**src/rtl/i2c_slave_link_controller.sv**
```systemverilog
// I2C slave link controller: synchronises SCL/SDA, detects START/STOP, shifts address and
// data bytes, schedules ACK/NACK and serialises read data toward an open-drain SDA pad.
module i2c_slave_link_controller #(
    parameter logic [6:0] SLAVE_ADDR  = 7'h50,
    parameter int         SYNC_STAGES = 2
) (
    input  logic       CLK,
    input  logic       RST,
    input  logic       scl_in,
    input  logic       sda_in,
    output logic       sda_oe,
    output logic [7:0] rx_data,
    output logic       rx_valid,
    input  logic       rx_ready,
    input  logic [7:0] tx_data,
    output logic       tx_load,
    output logic       busy,
    output logic       rw,
    output logic       stop_seen
);

    typedef enum logic [2:0] {
        ST_IDLE,
        ST_ADDR,
        ST_ADDR_ACK,
        ST_RX,
        ST_RX_ACK,
        ST_TX,
        ST_TX_ACK,
        ST_WAIT_STOP
    } state_e;

    logic [SYNC_STAGES-1:0] scl_sync_q, sda_sync_q;
    logic                   scl_prev_q, sda_prev_q;

    state_e     state_q, state_d;
    logic [2:0] bitcnt_q, bitcnt_d;
    logic       byte_done_q, byte_done_d;
    logic [7:0] shift_q, shift_d;
    logic [7:0] tx_q, tx_d;
    logic       sda_oe_q, sda_oe_d;
    logic [7:0] rx_data_q, rx_data_d;
    logic       rx_valid_q, rx_valid_d;
    logic       tx_load_q, tx_load_d;
    logic       busy_q, busy_d;
    logic       rw_q, rw_d;
    logic       stop_seen_q, stop_seen_d;

    logic scl_s, sda_s;
    logic scl_rise, scl_fall, start_det, stop_det;
    logic load_tx;

    assign scl_s     = scl_sync_q[SYNC_STAGES-1];
    assign sda_s     = sda_sync_q[SYNC_STAGES-1];
    assign scl_rise  =  scl_s & ~scl_prev_q;
    assign scl_fall  = ~scl_s &  scl_prev_q;
    // SCL must be high on both samples so an SDA edge racing an SCL edge is not a START/STOP.
    assign start_det = scl_s & scl_prev_q &  sda_prev_q & ~sda_s;
    assign stop_det  = scl_s & scl_prev_q & ~sda_prev_q &  sda_s;

    always_comb begin
        // NOTE: every variable gets a default before any branch so no latch is inferred.
        state_d     = state_q;
        bitcnt_d    = bitcnt_q;
        byte_done_d = byte_done_q;
        shift_d     = shift_q;
        tx_d        = tx_q;
        sda_oe_d    = sda_oe_q;
        rx_data_d   = rx_data_q;
        busy_d      = busy_q;
        rw_d        = rw_q;
        rx_valid_d  = 1'b0;
        tx_load_d   = 1'b0;
        stop_seen_d = 1'b0;
        load_tx     = 1'b0;

        if (stop_det) begin
            state_d     = ST_IDLE;
            sda_oe_d    = 1'b0;
            busy_d      = 1'b0;
            stop_seen_d = 1'b1;
            bitcnt_d    = 3'd0;
            byte_done_d = 1'b0;
        end else if (start_det) begin
            state_d     = ST_ADDR;
            sda_oe_d    = 1'b0;
            bitcnt_d    = 3'd0;
            byte_done_d = 1'b0;
        end else begin
            unique case (state_q)
                ST_IDLE: ;
                ST_ADDR, ST_RX: begin
                    if (scl_rise) begin
                        shift_d  = {shift_q[6:0], sda_s};
                        bitcnt_d = bitcnt_q + 3'd1;
                        if (bitcnt_q == 3'd7) byte_done_d = 1'b1;
                    end else if (scl_fall && byte_done_q) begin
                        byte_done_d = 1'b0;
                        if (state_q == ST_ADDR) begin
                            if (shift_q[7:1] == SLAVE_ADDR) begin
                                sda_oe_d = 1'b1;
                                rw_d     = shift_q[0];
                                busy_d   = 1'b1;
                                state_d  = ST_ADDR_ACK;
                            end else begin
                                sda_oe_d = 1'b0;
                                busy_d   = 1'b0;
                                state_d  = ST_WAIT_STOP;
                            end
                        end else if (rx_ready) begin
                            sda_oe_d   = 1'b1;
                            rx_data_d  = shift_q;
                            rx_valid_d = 1'b1;
                            state_d    = ST_RX_ACK;
                        end else begin
                            sda_oe_d = 1'b0;
                            busy_d   = 1'b0;
                            state_d  = ST_WAIT_STOP;
                        end
                    end
                end
                ST_ADDR_ACK: begin
                    if (scl_fall) begin
                        if (rw_q) begin
                            load_tx = 1'b1;
                        end else begin
                            sda_oe_d = 1'b0;
                            bitcnt_d = 3'd0;
                            state_d  = ST_RX;
                        end
                    end
                end
                ST_RX_ACK: begin
                    if (scl_fall) begin
                        sda_oe_d = 1'b0;
                        bitcnt_d = 3'd0;
                        state_d  = ST_RX;
                    end
                end
                ST_TX: begin
                    if (scl_rise) begin
                        bitcnt_d = bitcnt_q + 3'd1;
                        if (bitcnt_q == 3'd7) byte_done_d = 1'b1;
                    end else if (scl_fall) begin
                        if (byte_done_q) begin
                            byte_done_d = 1'b0;
                            sda_oe_d    = 1'b0;
                            state_d     = ST_TX_ACK;
                        end else begin
                            sda_oe_d = ~tx_q[7];
                            tx_d     = {tx_q[6:0], 1'b0};
                        end
                    end
                end
                ST_TX_ACK: begin
                    // byte_done_q doubles as "master ACK sampled" while waiting for the slot's fall.
                    if (scl_rise) begin
                        if (sda_s) begin
                            busy_d  = 1'b0;
                            state_d = ST_WAIT_STOP;
                        end else begin
                            byte_done_d = 1'b1;
                        end
                    end else if (scl_fall && byte_done_q) begin
                        load_tx = 1'b1;
                    end
                end
                ST_WAIT_STOP: begin
                    sda_oe_d = 1'b0;
                    busy_d   = 1'b0;
                end
                default: state_d = ST_IDLE;
            endcase

            if (load_tx) begin
                tx_d        = {tx_data[6:0], 1'b0};
                tx_load_d   = 1'b1;
                sda_oe_d    = ~tx_data[7];
                bitcnt_d    = 3'd0;
                byte_done_d = 1'b0;
                state_d     = ST_TX;
            end
        end
    end

    always_ff @(posedge CLK) begin
        // NOTE: non-blocking assignments keep every register sampling pre-edge values.
        if (RST) begin
            scl_sync_q  <= '1;
            sda_sync_q  <= '1;
            scl_prev_q  <= 1'b1;
            sda_prev_q  <= 1'b1;
            state_q     <= ST_IDLE;
            bitcnt_q    <= 3'd0;
            byte_done_q <= 1'b0;
            shift_q     <= 8'd0;
            tx_q        <= 8'd0;
            sda_oe_q    <= 1'b0;
            rx_data_q   <= 8'd0;
            rx_valid_q  <= 1'b0;
            tx_load_q   <= 1'b0;
            busy_q      <= 1'b0;
            rw_q        <= 1'b0;
            stop_seen_q <= 1'b0;
        end else begin
            scl_sync_q  <= {scl_sync_q[SYNC_STAGES-2:0], scl_in};
            sda_sync_q  <= {sda_sync_q[SYNC_STAGES-2:0], sda_in};
            scl_prev_q  <= scl_s;
            sda_prev_q  <= sda_s;
            state_q     <= state_d;
            bitcnt_q    <= bitcnt_d;
            byte_done_q <= byte_done_d;
            shift_q     <= shift_d;
            tx_q        <= tx_d;
            sda_oe_q    <= sda_oe_d;
            rx_data_q   <= rx_data_d;
            rx_valid_q  <= rx_valid_d;
            tx_load_q   <= tx_load_d;
            busy_q      <= busy_d;
            rw_q        <= rw_d;
            stop_seen_q <= stop_seen_d;
        end
    end

    assign sda_oe    = sda_oe_q;
    assign rx_data   = rx_data_q;
    assign rx_valid  = rx_valid_q;
    assign tx_load   = tx_load_q;
    assign busy      = busy_q;
    assign rw        = rw_q;
    assign stop_seen = stop_seen_q;

endmodule
```
**config.mk**
```make
export PLATFORM = asap7
export DESIGN_NAME = i2c_slave_link_controller
export DESIGN_NICKNAME = d
export VERILOG_FILES = /design/src/rtl/i2c_slave_link_controller.sv
export SDC_FILE = /design/constraint.sdc
export NUM_CORES = 1
export LEC_CHECK = 0
export ABC_AREA = 0
export BUFFER_PORTS_ARGS = -buffer_cell BUFx2_ASAP7_75t_R
export CORE_ASPECT_RATIO = 1.1
export CORE_UTILIZATION = 30
export CORNER = WC
export DETAILED_ROUTE_END_ITERATION = 16
export GPL_TIMING_DRIVEN = 1
export HOLD_SLACK_MARGIN = 8.0
export PLACE_DENSITY = 0.51
export SYNTH_ARGS = -nofsm -noshare
export SYNTH_HDL_FRONTEND = slang
export SYNTH_SLANG_ARGS = --single-unit
```
**constraint.sdc**
```tcl
# times in ps, capacitances in fF
create_clock -name CLK -period 1240 [get_ports CLK]
set_input_delay 248 -clock CLK [delete_from_list [all_inputs] [get_ports CLK]]
set_output_delay 248 -clock CLK [all_outputs]
set_load 0.5 [all_outputs]
```
**asap7_excerpts/config.mk**
```make
# Some lines of asap7/config.mk
# The design's config.mk overrides what is set with ?=.
export DONT_USE_CELLS          = *x1p*_ASAP7* *xp*_ASAP7*
export DONT_USE_CELLS          += SDF* ICG*
export PLACE_DENSITY ?= 0.60
export MIN_ROUTING_LAYER       ?= M2
export MIN_CLK_ROUTING_LAYER   ?= M4
export MAX_ROUTING_LAYER       ?= M7
```
**asap7_excerpts/tech.lef**
```lef
# Some lines of asap7/lef/asap7_tech_1x_201209.lef
LAYER M1
  TYPE ROUTING ;
  DIRECTION VERTICAL ;
  PITCH 0.036 ;
  WIDTH 0.018 ;
END M1
LAYER M2
  TYPE ROUTING ;
  DIRECTION HORIZONTAL ;
  WIDTH 0.018 ;
  PITCH 0.045 0.036 ;
END M2
LAYER M3
  TYPE ROUTING ;
  DIRECTION VERTICAL ;
  PITCH 0.036 ;
  WIDTH 0.018 ;
END M3
LAYER M4
  TYPE ROUTING ;
  DIRECTION HORIZONTAL ;
  PITCH 0.048 ;
  WIDTH 0.024 ;
END M4
LAYER M5
  TYPE ROUTING ;
  DIRECTION VERTICAL ;
  PITCH 0.048 ;
  WIDTH 0.024 ;
END M5
LAYER M6
  TYPE ROUTING ;
  DIRECTION HORIZONTAL ;
  PITCH 0.064 ;
  WIDTH 0.032 ;
END M6
LAYER M7
  TYPE ROUTING ;
  DIRECTION VERTICAL ;
  PITCH 0.064 ;
  WIDTH 0.032 ;
  TYPE ROUTING ;
  DIRECTION VERTICAL ;
END M7
# Some lines of asap7/lef/asap7sc7p5t_28_R_1x_220121a.lef
SITE asap7sc7p5t
  CLASS CORE ;
  SIZE 0.054 BY 0.270 ;
END asap7sc7p5t
```
**asap7_excerpts/setRC.tcl**
```tcl
# Some lines of asap7/setRC.tcl
# kohm/um and fF/um, for estimates until the routed wires are extracted.
set_layer_rc -layer M2 -resistance 4.62311E-02 -capacitance 1.84542E-01
set_layer_rc -layer M3 -resistance 3.63251E-02 -capacitance 1.53955E-01
set_layer_rc -layer M4 -resistance 2.03083E-02 -capacitance 1.89434E-01
set_layer_rc -layer M5 -resistance 1.93005E-02 -capacitance 1.71593E-01
set_layer_rc -layer M6 -resistance 1.18619E-02 -capacitance 1.76146E-01
set_layer_rc -layer M7 -resistance 1.25311E-02 -capacitance 1.47030E-01
set_wire_rc -signal -resistance 3.23151E-02 -capacitance 1.73323E-01
set_wire_rc -clock -resistance 5.13971E-02 -capacitance 1.44549E-01
```
**asap7_excerpts/cells.lib**
```liberty
/* An excerpt, not the whole library; the values are those that the flow read. Cells: for some kinds
   of gate, the type with the most total area after synthesis. It also covers part of the worst
   setup path after synthesis. Delay tables are given for some arcs of that path, cut to the rows
   and columns near its slews and loads. Of an arc's conditions, only those that set its delay on
   the path are kept. Further tables are examples, with their first few index points only. All files
   have the units and conditions of the first. Everything else is left out. */
/* asap7/lib/NLDM/asap7sc7p5t_AO_RVT_SS_nldm_211120.lib.gz */
library (asap7sc7p5t_AO_RVT_SS_nldm_211120) {
  delay_model : table_lookup;
  capacitive_load_unit (1,ff);
  leakage_power_unit : "1pW";
  time_unit : "1ps";
  voltage_unit : "1V";
  nom_temperature : 100;
  nom_voltage : 0.63;
  operating_conditions (PVT_0P63V_100C) {
    process : 1;
    temperature : 100;
    voltage : 0.63;
  }
  lu_table_template (delay_template_7x7_x1) {
    variable_1 : input_net_transition;
    variable_2 : total_output_net_capacitance;
  }
  cell (AO21x1_ASAP7_75t_R) {
    area : 0.08748;
    pin (Y) {
      direction : output;
      function : "(A1 * A2) + (B)";
      timing () {
        related_pin : "A2";
        timing_sense : positive_unate;
        timing_type : combinational;
        cell_fall (delay_template_7x7_x1) {
          index_1 ("5, 10, 20");
          index_2 ("0.72, 1.44");
          values ( \
            "28.6796, 33.2512", \
            "29.8134, 34.3991", \
            "32.7014, 37.2763" \
          );
        }
      }
    }
    pin (A1) {
      direction : input;
      capacitance : 0.514506;
    }
    pin (A2) {
      direction : input;
      capacitance : 0.528252;
    }
    pin (B) {
      direction : input;
      capacitance : 0.529141;
    }
  }
}
/* asap7/lib/NLDM/asap7sc7p5t_INVBUF_RVT_SS_nldm_220122.lib.gz */
library (asap7sc7p5t_INVBUF_RVT_SS_nldm_211120) {
  lu_table_template (delay_template_7x7_x1) {
    variable_1 : input_net_transition;
    variable_2 : total_output_net_capacitance;
  }
  cell (BUFx6f_ASAP7_75t_R) {
    area : 0.1458;
    pin (Y) {
      direction : output;
      function : "A";
      timing () {
        related_pin : "A";
        timing_sense : positive_unate;
        timing_type : combinational;
        cell_rise (delay_template_7x7_x1) {
          index_1 ("10, 20, 40");
          index_2 ("2.88, 5.76, 11.52");
          values ( \
            "22.4354, 26.2877, 32.9521", \
            "26.0903, 29.8465, 36.5101", \
            "32.6793, 36.4116, 43.1712" \
          );
        }
      }
    }
    pin (A) {
      direction : input;
      capacitance : 1.11924;
    }
  }
  cell (INVx1_ASAP7_75t_R) {
    area : 0.04374;
    leakage_power () {
      value : 707.158;
    }
    pin (Y) {
      direction : output;
      function : "!A";
    }
    pin (A) {
      direction : input;
      capacitance : 0.578766;
    }
  }
}
/* asap7/lib/NLDM/asap7sc7p5t_OA_RVT_SS_nldm_211120.lib.gz */
library (asap7sc7p5t_OA_RVT_SS_nldm_211120) {
  lu_table_template (delay_template_7x7_x1) {
    variable_1 : input_net_transition;
    variable_2 : total_output_net_capacitance;
  }
  cell (OA211x2_ASAP7_75t_R) {
    area : 0.11664;
    leakage_power () {
      value : 2244.72;
    }
    pin (Y) {
      direction : output;
      function : "(A1 * B * C) + (A2 * B * C)";
      timing () {
        related_pin : "B";
        timing_sense : positive_unate;
        timing_type : combinational;
        when : "(A1 * !A2 * C)";
        cell_rise (delay_template_7x7_x1) {
          index_1 ("10, 20, 40, 80");
          index_2 ("1.44, 2.88");
          values ( \
            "40.259, 46.7814", \
            "42.9015, 49.4173", \
            "48.0849, 54.5806", \
            "56.939, 63.5229" \
          );
        }
      }
    }
    pin (A1) {
      direction : input;
      capacitance : 0.452518;
    }
    pin (A2) {
      direction : input;
      capacitance : 0.481403;
    }
    pin (B) {
      direction : input;
      capacitance : 0.364942;
    }
    pin (C) {
      direction : input;
      capacitance : 0.375156;
    }
  }
}
/* asap7/lib/NLDM/asap7sc7p5t_SEQ_RVT_SS_nldm_220123.lib */
library (asap7sc7p5t_SEQ_RVT_SS_nldm_220123) {
  power_lut_template (passive_power_template_7x1) {
    variable_1 : input_transition_time;
  }
  cell (DFFHQNx1_ASAP7_75t_R) {
    area : 0.2916;
    leakage_power () {
      value : 3148.24;
    }
    pin (QN) {
      direction : output;
      function : "IQN";
    }
    pin (CLK) {
      direction : input;
      capacitance : 0.446638;
      internal_power () {
        when : "(!D * !QN)";
        fall_power (passive_power_template_7x1) {
          index_1 ("5, 10, 20");
          values ( \
            "0.451302, 0.449199, 0.445102" \
          );
        }
      }
    }
    pin (D) {
      direction : input;
      capacitance : 0.524726;
    }
    ff (IQN,IQNN) {
      clocked_on : "CLK";
      next_state : "!D";
    }
  }
}
/* asap7/lib/NLDM/asap7sc7p5t_SIMPLE_RVT_SS_nldm_211120.lib.gz */
library (asap7sc7p5t_SIMPLE_RVT_SS_nldm_211120) {
  lu_table_template (delay_template_7x7_x1) {
    variable_1 : input_net_transition;
    variable_2 : total_output_net_capacitance;
  }
  cell (NAND2x1_ASAP7_75t_R) {
    area : 0.08748;
    leakage_power () {
      value : 1019.9;
    }
    pin (Y) {
      direction : output;
      function : "(!A) + (!B)";
      timing () {
        related_pin : "B";
        timing_sense : negative_unate;
        timing_type : combinational;
        cell_rise (delay_template_7x7_x1) {
          index_1 ("10, 20, 40, 80");
          index_2 ("0.72, 1.44");
          values ( \
            "13.9611, 18.9133", \
            "17.548, 22.3197", \
            "23.1055, 29.3877", \
            "30.7731, 39.3122" \
          );
        }
      }
    }
    pin (A) {
      direction : input;
      capacitance : 0.924899;
    }
    pin (B) {
      direction : input;
      capacitance : 0.924444;
    }
  }
  cell (OR5x1_ASAP7_75t_R) {
    area : 0.11664;
    pin (Y) {
      direction : output;
      function : "(A) + (B) + (C) + (D) + (E)";
      timing () {
        related_pin : "D";
        timing_sense : positive_unate;
        timing_type : combinational;
        cell_fall (delay_template_7x7_x1) {
          index_1 ("5, 10, 20, 40");
          index_2 ("0.72, 1.44, 2.88");
          values ( \
            "69.546, 76.6316, 87.8139", \
            "70.6704, 77.7571, 88.9359", \
            "72.6214, 79.7066, 90.896", \
            "75.9131, 82.9926, 94.1743" \
          );
        }
      }
    }
    pin (A) {
      direction : input;
      capacitance : 0.483058;
    }
    pin (B) {
      direction : input;
      capacitance : 0.434739;
    }
    pin (C) {
      direction : input;
      capacitance : 0.433194;
    }
    pin (D) {
      direction : input;
      capacitance : 0.434474;
    }
    pin (E) {
      direction : input;
      capacitance : 0.47167;
    }
  }
}
```
# Word-level counts from Yosys, hierarchy flattened
# Index checks and enable logic that the tools add are counted.
# word_totals
ff_bits	43
inputBits	13
output_inout_bits	14
word_cells	173
# classes
addsub	1
n_eq_ne	46
n_mux	62
n_bitwise	19
n_reduce_logical	27
# op_table
op	count
two-way mux 3 bit	17
two-way mux 8 bit	5
inequality test 4 bit (second input constant)	10
inequality test 3 bit (second input constant)	13
two-way mux 1 bit	33
AND reduction 11 bit	3
inequality test 2 bit (second input constant)	11
AND reduction 7 bit	3
equality test 3 bit (second input constant)	5
one-hot mux 3 bit (5 select lines)	1
NOT 1 bit	12
nonzero test 6 bit	2
AND reduction 5 bit	2
one-hot mux 3 bit (3 select lines)	1
nonzero test 3 bit	3
AND reduction 8 bit	1
bitwise AND 1 bit	7
equality test 7 bit (second input constant)	1
nonzero test 7 bit	1
OR reduction 7 bit	1
equality test 3 x 2 -> 1 bit (second input constant)	2
inequality test 2 x 1 -> 1 bit (second input constant)	3
one-hot mux 1 bit (3 select lines)	2
AND reduction 6 bit	1
other kinds (12)	15

# Longest topological paths before layout
# depth
word_depth	10
ltp_mapped	8
mapped_depth_nobuf	6

# Worst setup path before layout
# OpenSTA, ideal clock, no wires.
# synth_timing
kind	input-to-reg
startpoint	input rx_ready
endpoint	register busy_q, in the netlist busy
setup_ps	26.9
arrival_ps	465.5
required_ps	1213.1
setup_slack_ps	747.7
cell_stages	6
path_buffers	1
cell_sequence	AO21x1 AO21x1 OR5x1 NAND2x1 OA211x2 BUFx6f
# synth_via
elab_chain_len	2
# synth_lines
item	line	text
from (decl)	14	input logic rx_ready,
inequality test 3 bit (no line)	n/a	
AND reduction 7 bit (no line)	n/a	
to (signal assigned)	219	busy_q <= busy_d;
to (decl)	45	logic busy_q, busy_d;
# No other way between the ends.
# A chain may end at the register's enable or synchronous reset.

# Final worst setup path
# layout_timing
startpoint	register state_q[0]
endpoint	register busy_q, in the netlist busy
# layout_via
elab_chain_len	5
word_cells_on_any_way	16
cone_classes	eq/ne: 9; mux: 4; reduce/logical: 3
# layout_lines
item	line	text
from (decl)	36	state_e state_q, state_d;
from (signal assigned)	210	state_q <= state_d;
equality test 3 x 1 -> 1 bit	90, 99	
two-way mux 1 bit	99	if (state_q == ST_ADDR) begin
two-way mux 1 bit	97	end else if (scl_fall && byte_done_q) begin
two-way mux 1 bit	93	if (scl_rise) begin
one-hot mux 1 bit (3 select lines)	90	unique case (state_q)
# Parallel ways exist; a longest one is shown, timed or not. The select of a mux whose other input is x is not followed.

# Use of the excerpt's cells after synthesis
# synth_cells_by_type
lib_cell	count	total_area_um2
DFFHQNx1	42	12.247
NAND2x1	28	2.449
OA211x2	21	2.449
INVx1	40	1.750
AO21x1	12	1.050
BUFx6f	4	0.583
OR5x1	2	0.233
types not in the excerpt (30)	124	12.801
all cells	273	33.563

# Cell delays on the worst setup path before layout
# OpenSTA, ideal clock, no wires.
# synth_launch
kind	input-to-reg
input_arrival_ps	248.0
# synth_path_arcs
lib_cell	pins	edge_in_out	input_slew_ps	output_load_fF	arc_delay_ps	out_arrival_ps
AO21x1	A2 to Y	fall to fall	0.0	0.53	26.3	274.3
AO21x1	A2 to Y	fall to fall	15.0	0.43	29.5	303.8
OR5x1	D to Y	fall to fall	12.7	1.38	77.7	381.4
NAND2x1	B to Y	fall to rise	33.5	0.36	18.5	399.9
OA211x2	B to Y	rise to rise	23.3	1.12	42.3	442.2
BUFx6f	A to Y	rise to rise	20.7	0.52	23.3	465.5
# synth_capture
arrival_ps	465.5
required_ps	1213.1
setup_slack_ps	747.7

==> metrics.md <==
| Metric | Value |
|---|---|
| Outcome | finished, final reports clean |
| Fin crit period | 519 ps |
| Setup TNS | 0 ps |
| R2r startpoint | state_q[0]$_SDFFE_PP0P_ |
| Slew headroom | 39.8% |
| #FFs+latches synth | 42 |
| Die area | 158 µm² |
| FF-to-FF End | busy$_SDFFE_PP0P_ |
| Fin util | 33.4% |
| Crit Path Max Fanout | 17 |
| Crit path depth | 6 |
| Tightest Pin Transition | 193 ps |
| Power per cell area | 2340 nW/µm² |
| Instance count of the mapped netlist | 273 |
| Postcts setup bufs | 0 |
| Initial Util | 30.9% |
| Post-detail-place hpwl | 435 µm |
| Largest net degree at the start of global routing | 19 |
| Worst endpoint data arrival time | 583 ps |
| Max-slew violations | 0 |
| Number of global-route vias before repair | 2113 |
| Antenna cells | 0 |
| Crit path required time | 1304 ps |
| Yosys synthesis warning count | 1 |
| CTS clk-pin slew, worst paths | 39 ps |
| R2r setup slk | 721 ps |
| Critical-path top delay cell | DFFHQNx1 |
| Worst vdd ir | 0.000664 V |
| # rows | 40 |
| CTS tree | built |
| DRT iter0 DRCs | 41 |
| Area Overhead vs Synth | 7.91% |
| Hold slack final | 68.1 ps |
| Cell area after synthesis | 33.6 µm² |
| Seq/Total Area, Yosys | 36.5% |
| Final Wtd Congestion | 0.503 |
| Post-synth ARST share | 0% |
| DRC Markers | 0 |
| Crit end category | register |
| Endpoints failing hold | 0 |
| Gr usage total | 4.65% |
| Most common library cells after synthesis | DFFHQNx1 (42), INVx1 (40), NAND2x1 (28), OA211x2 (21), BUFx2 (20) |
| Final #Nets | 289 |
| Setup Skew | 6.21 ps |
| Avg Inst Size Synth | 0.123 µm² |
| Startpoint types | register |
| Top Family by Delay on Critical Path | simple AND/OR/NAND/NOR gates |
| Global-route wire length before repair | 954 µm |
| Yosys top cell area share | 36.5% |
| Total Routed Length | 569 µm |
| Drt via density | 6.04 |
| Max Clock Freq | 1930 MHz |
| Worst reg2reg path depth | 6 |
| Clock Latency Late Sink | 82 ps |
| Number of gates resized after CTS | 0 |
| Die Y | 13.1 µm |
| Largest cells by area after synthesis | DFFHQNx1 (36%), NAND2x1 (7.3%), OA211x2 (7.3%) |
| Slowest stage delay, CP | 163 ps |
| Share of cells above drive strength 1 | 34.3% |
| Critical path cell sequence | INVx1 -> AND2x4 -> AND2x2 -> OR5x1 -> NAND2x1 -> OA211x2 |
| Max cap viols | 0 |
| WL/cell | 1.59 µm |
| Synth area leader | DFFHQNx1 |
| Post-route ant nets | 0 |
| Top_reg_cell synth | DFFHQNx1 |
| Fin crit share | 41.9% |
| Io pins | 27 |
| Post-route cell area | 36.2 µm² |
| Root Buffer | BUFx4 |
| CTS Buf Count | 5 |
| Grt ovf | 0 |
| RSZ-0062 raised after global routing | false |
| H-tree depth | 2 |
| Area after DPL | 34.9 µm² |
| WS Path Type | reg -> reg |
| Clock sinks | 42 |
| Most frequent cell after synthesis | DFFHQNx1 |
| TritonRoute pass-1 iters | 2 |
| CP startpoint | state_q[0]$_SDFFE_PP0P_ |
| Leakage | 465 nW |
| Tightest Hold Check Type | reg -> reg |
| Final number of setup-violating endpoints | 0 |
| Longest Clk Path Bufs | 2 |
| Die outline width | 12.1 µm |
| Via count | 2156 |
| Capture point of the critical path | busy$_SDFFE_PP0P_ |
| Mapped Nets | 286 |
| # port buffers | 26 |
| Core ar. | 108 µm² |
| Hold_buf cts | 0 |
| Distinct cells, synth | 37 |
| Worst Path Buf+Inv | 1 |
cell type report:
type | instances | area [µm²]
fillers | 525 | 72.3
inverters | 42 | 1.98
repair buffers | 27 | 1.97
multi-input cells | 158 | 16.4
well taps | 80 | 2.33
flip-flops and latches | 42 | 12.2
clock buffers | 8 | 1.27
per-stage QoR:
step | std cells | worst slack (ps) | power, mW
2_1_floorplan | 273 | 748 | 0.0599
6_report | 357 | 721 | 0.0846
4_1_cts | 357 | 723 | 0.0851
3_3_place_gp | 349 | 708 | 0.0596
5_1_grt | 357 | 702 | 0.0871
3_5_place_dp | 349 | 705 | 0.0595
routing by layer:
| layer | part of all wire [%] | wire, µm | track usage (%) |
|---|---|---|---|
| M2 | 40 | 228 | 9.56 |
| M3 | 50 | 284 | 9.83 |
| M4 | 6.9 | 39 | 1.74 |
| M5 | 3.0 | 17 | 1.49 |
| M6 | 0 | 0 | 0 |
| M7 | 0 | 0 | 0 |
kinds of logic (layout without fill, tap and decap cells):
family | count (synthesis) | count (layout) | share of synthesized area, %
compound gates | 73 | 73 | 25.0
xor+xnor | 2 | 2 | 0.956
buf+inv | 73 | 77 | 14.6
flops | 42 | 42 | 36.5
simple gates | 83 | 83 | 22.9
cells in the final DEF (no fill, tap or decap), types with 2 or more instances in the layout:
master,netlist,routed
OA211x2,21,21
AND5x1,2,2
NOR2x1,16,16
AO22x1,7,7
AND4x1,5,5
INVx1,40,40
AND3x1,7,7
DFFHQNx1,42,42
XOR2x2,2,2
BUFx4,0,5
AOI21x1,6,6
AND2x2,9,9
OA21x2,16,16
AO32x1,4,4
OR5x1,2,2
OR4x1,2,2
OR3x1,4,4
OR2x2,4,4
AO21x1,12,12
BUFx2,20,27
NAND2x1,28,28
where the power goes:
| group | leakage (nW) | switching, mW | internal, mW |
|---|---|---|---|
| combinational | 330 | 0.00948 | 0.0105 |
| clock | 24.3 | 0.0105 | 0.0158 |
| sequential | 111 | 0.00384 | 0.0340 |
flip-flops by register name, summed over array words and instances (netlist names), 2 cells and up:
| name | count |
|---|---|
| sda_sync_q | 2 |
| state_q | 3 |
| scl_sync_q | 2 |
| shift_q | 8 |
| rx_data | 8 |
| bitcnt_q | 3 |
| tx_q | 7 |
worst min path at each step:
stage | from | end | slack, ps | depth (start not counted)
2_1_floorplan | scl_sync_q[0]$_SDFF_PP1_ | scl_sync_q[1]$_SDFF_PP1_ | 67 | 1
3_3_place_gp | scl_sync_q[0]$_SDFF_PP1_ | scl_sync_q[1]$_SDFF_PP1_ | 68 | 1
3_5_place_dp | sda_sync_q[0]$_SDFF_PP1_ | sda_sync_q[1]$_SDFF_PP1_ | 68 | 1
4_1_cts | sda_sync_q[0]$_SDFF_PP1_ | sda_sync_q[1]$_SDFF_PP1_ | 69 | 1
5_1_grt | scl_sync_q[0]$_SDFF_PP1_ | scl_sync_q[1]$_SDFF_PP1_ | 70 | 1
6_report | sda_sync_q[0]$_SDFF_PP1_ | sda_sync_q[1]$_SDFF_PP1_ | 68 | 1
Note: power is estimated with default switching activity, not from simulation.
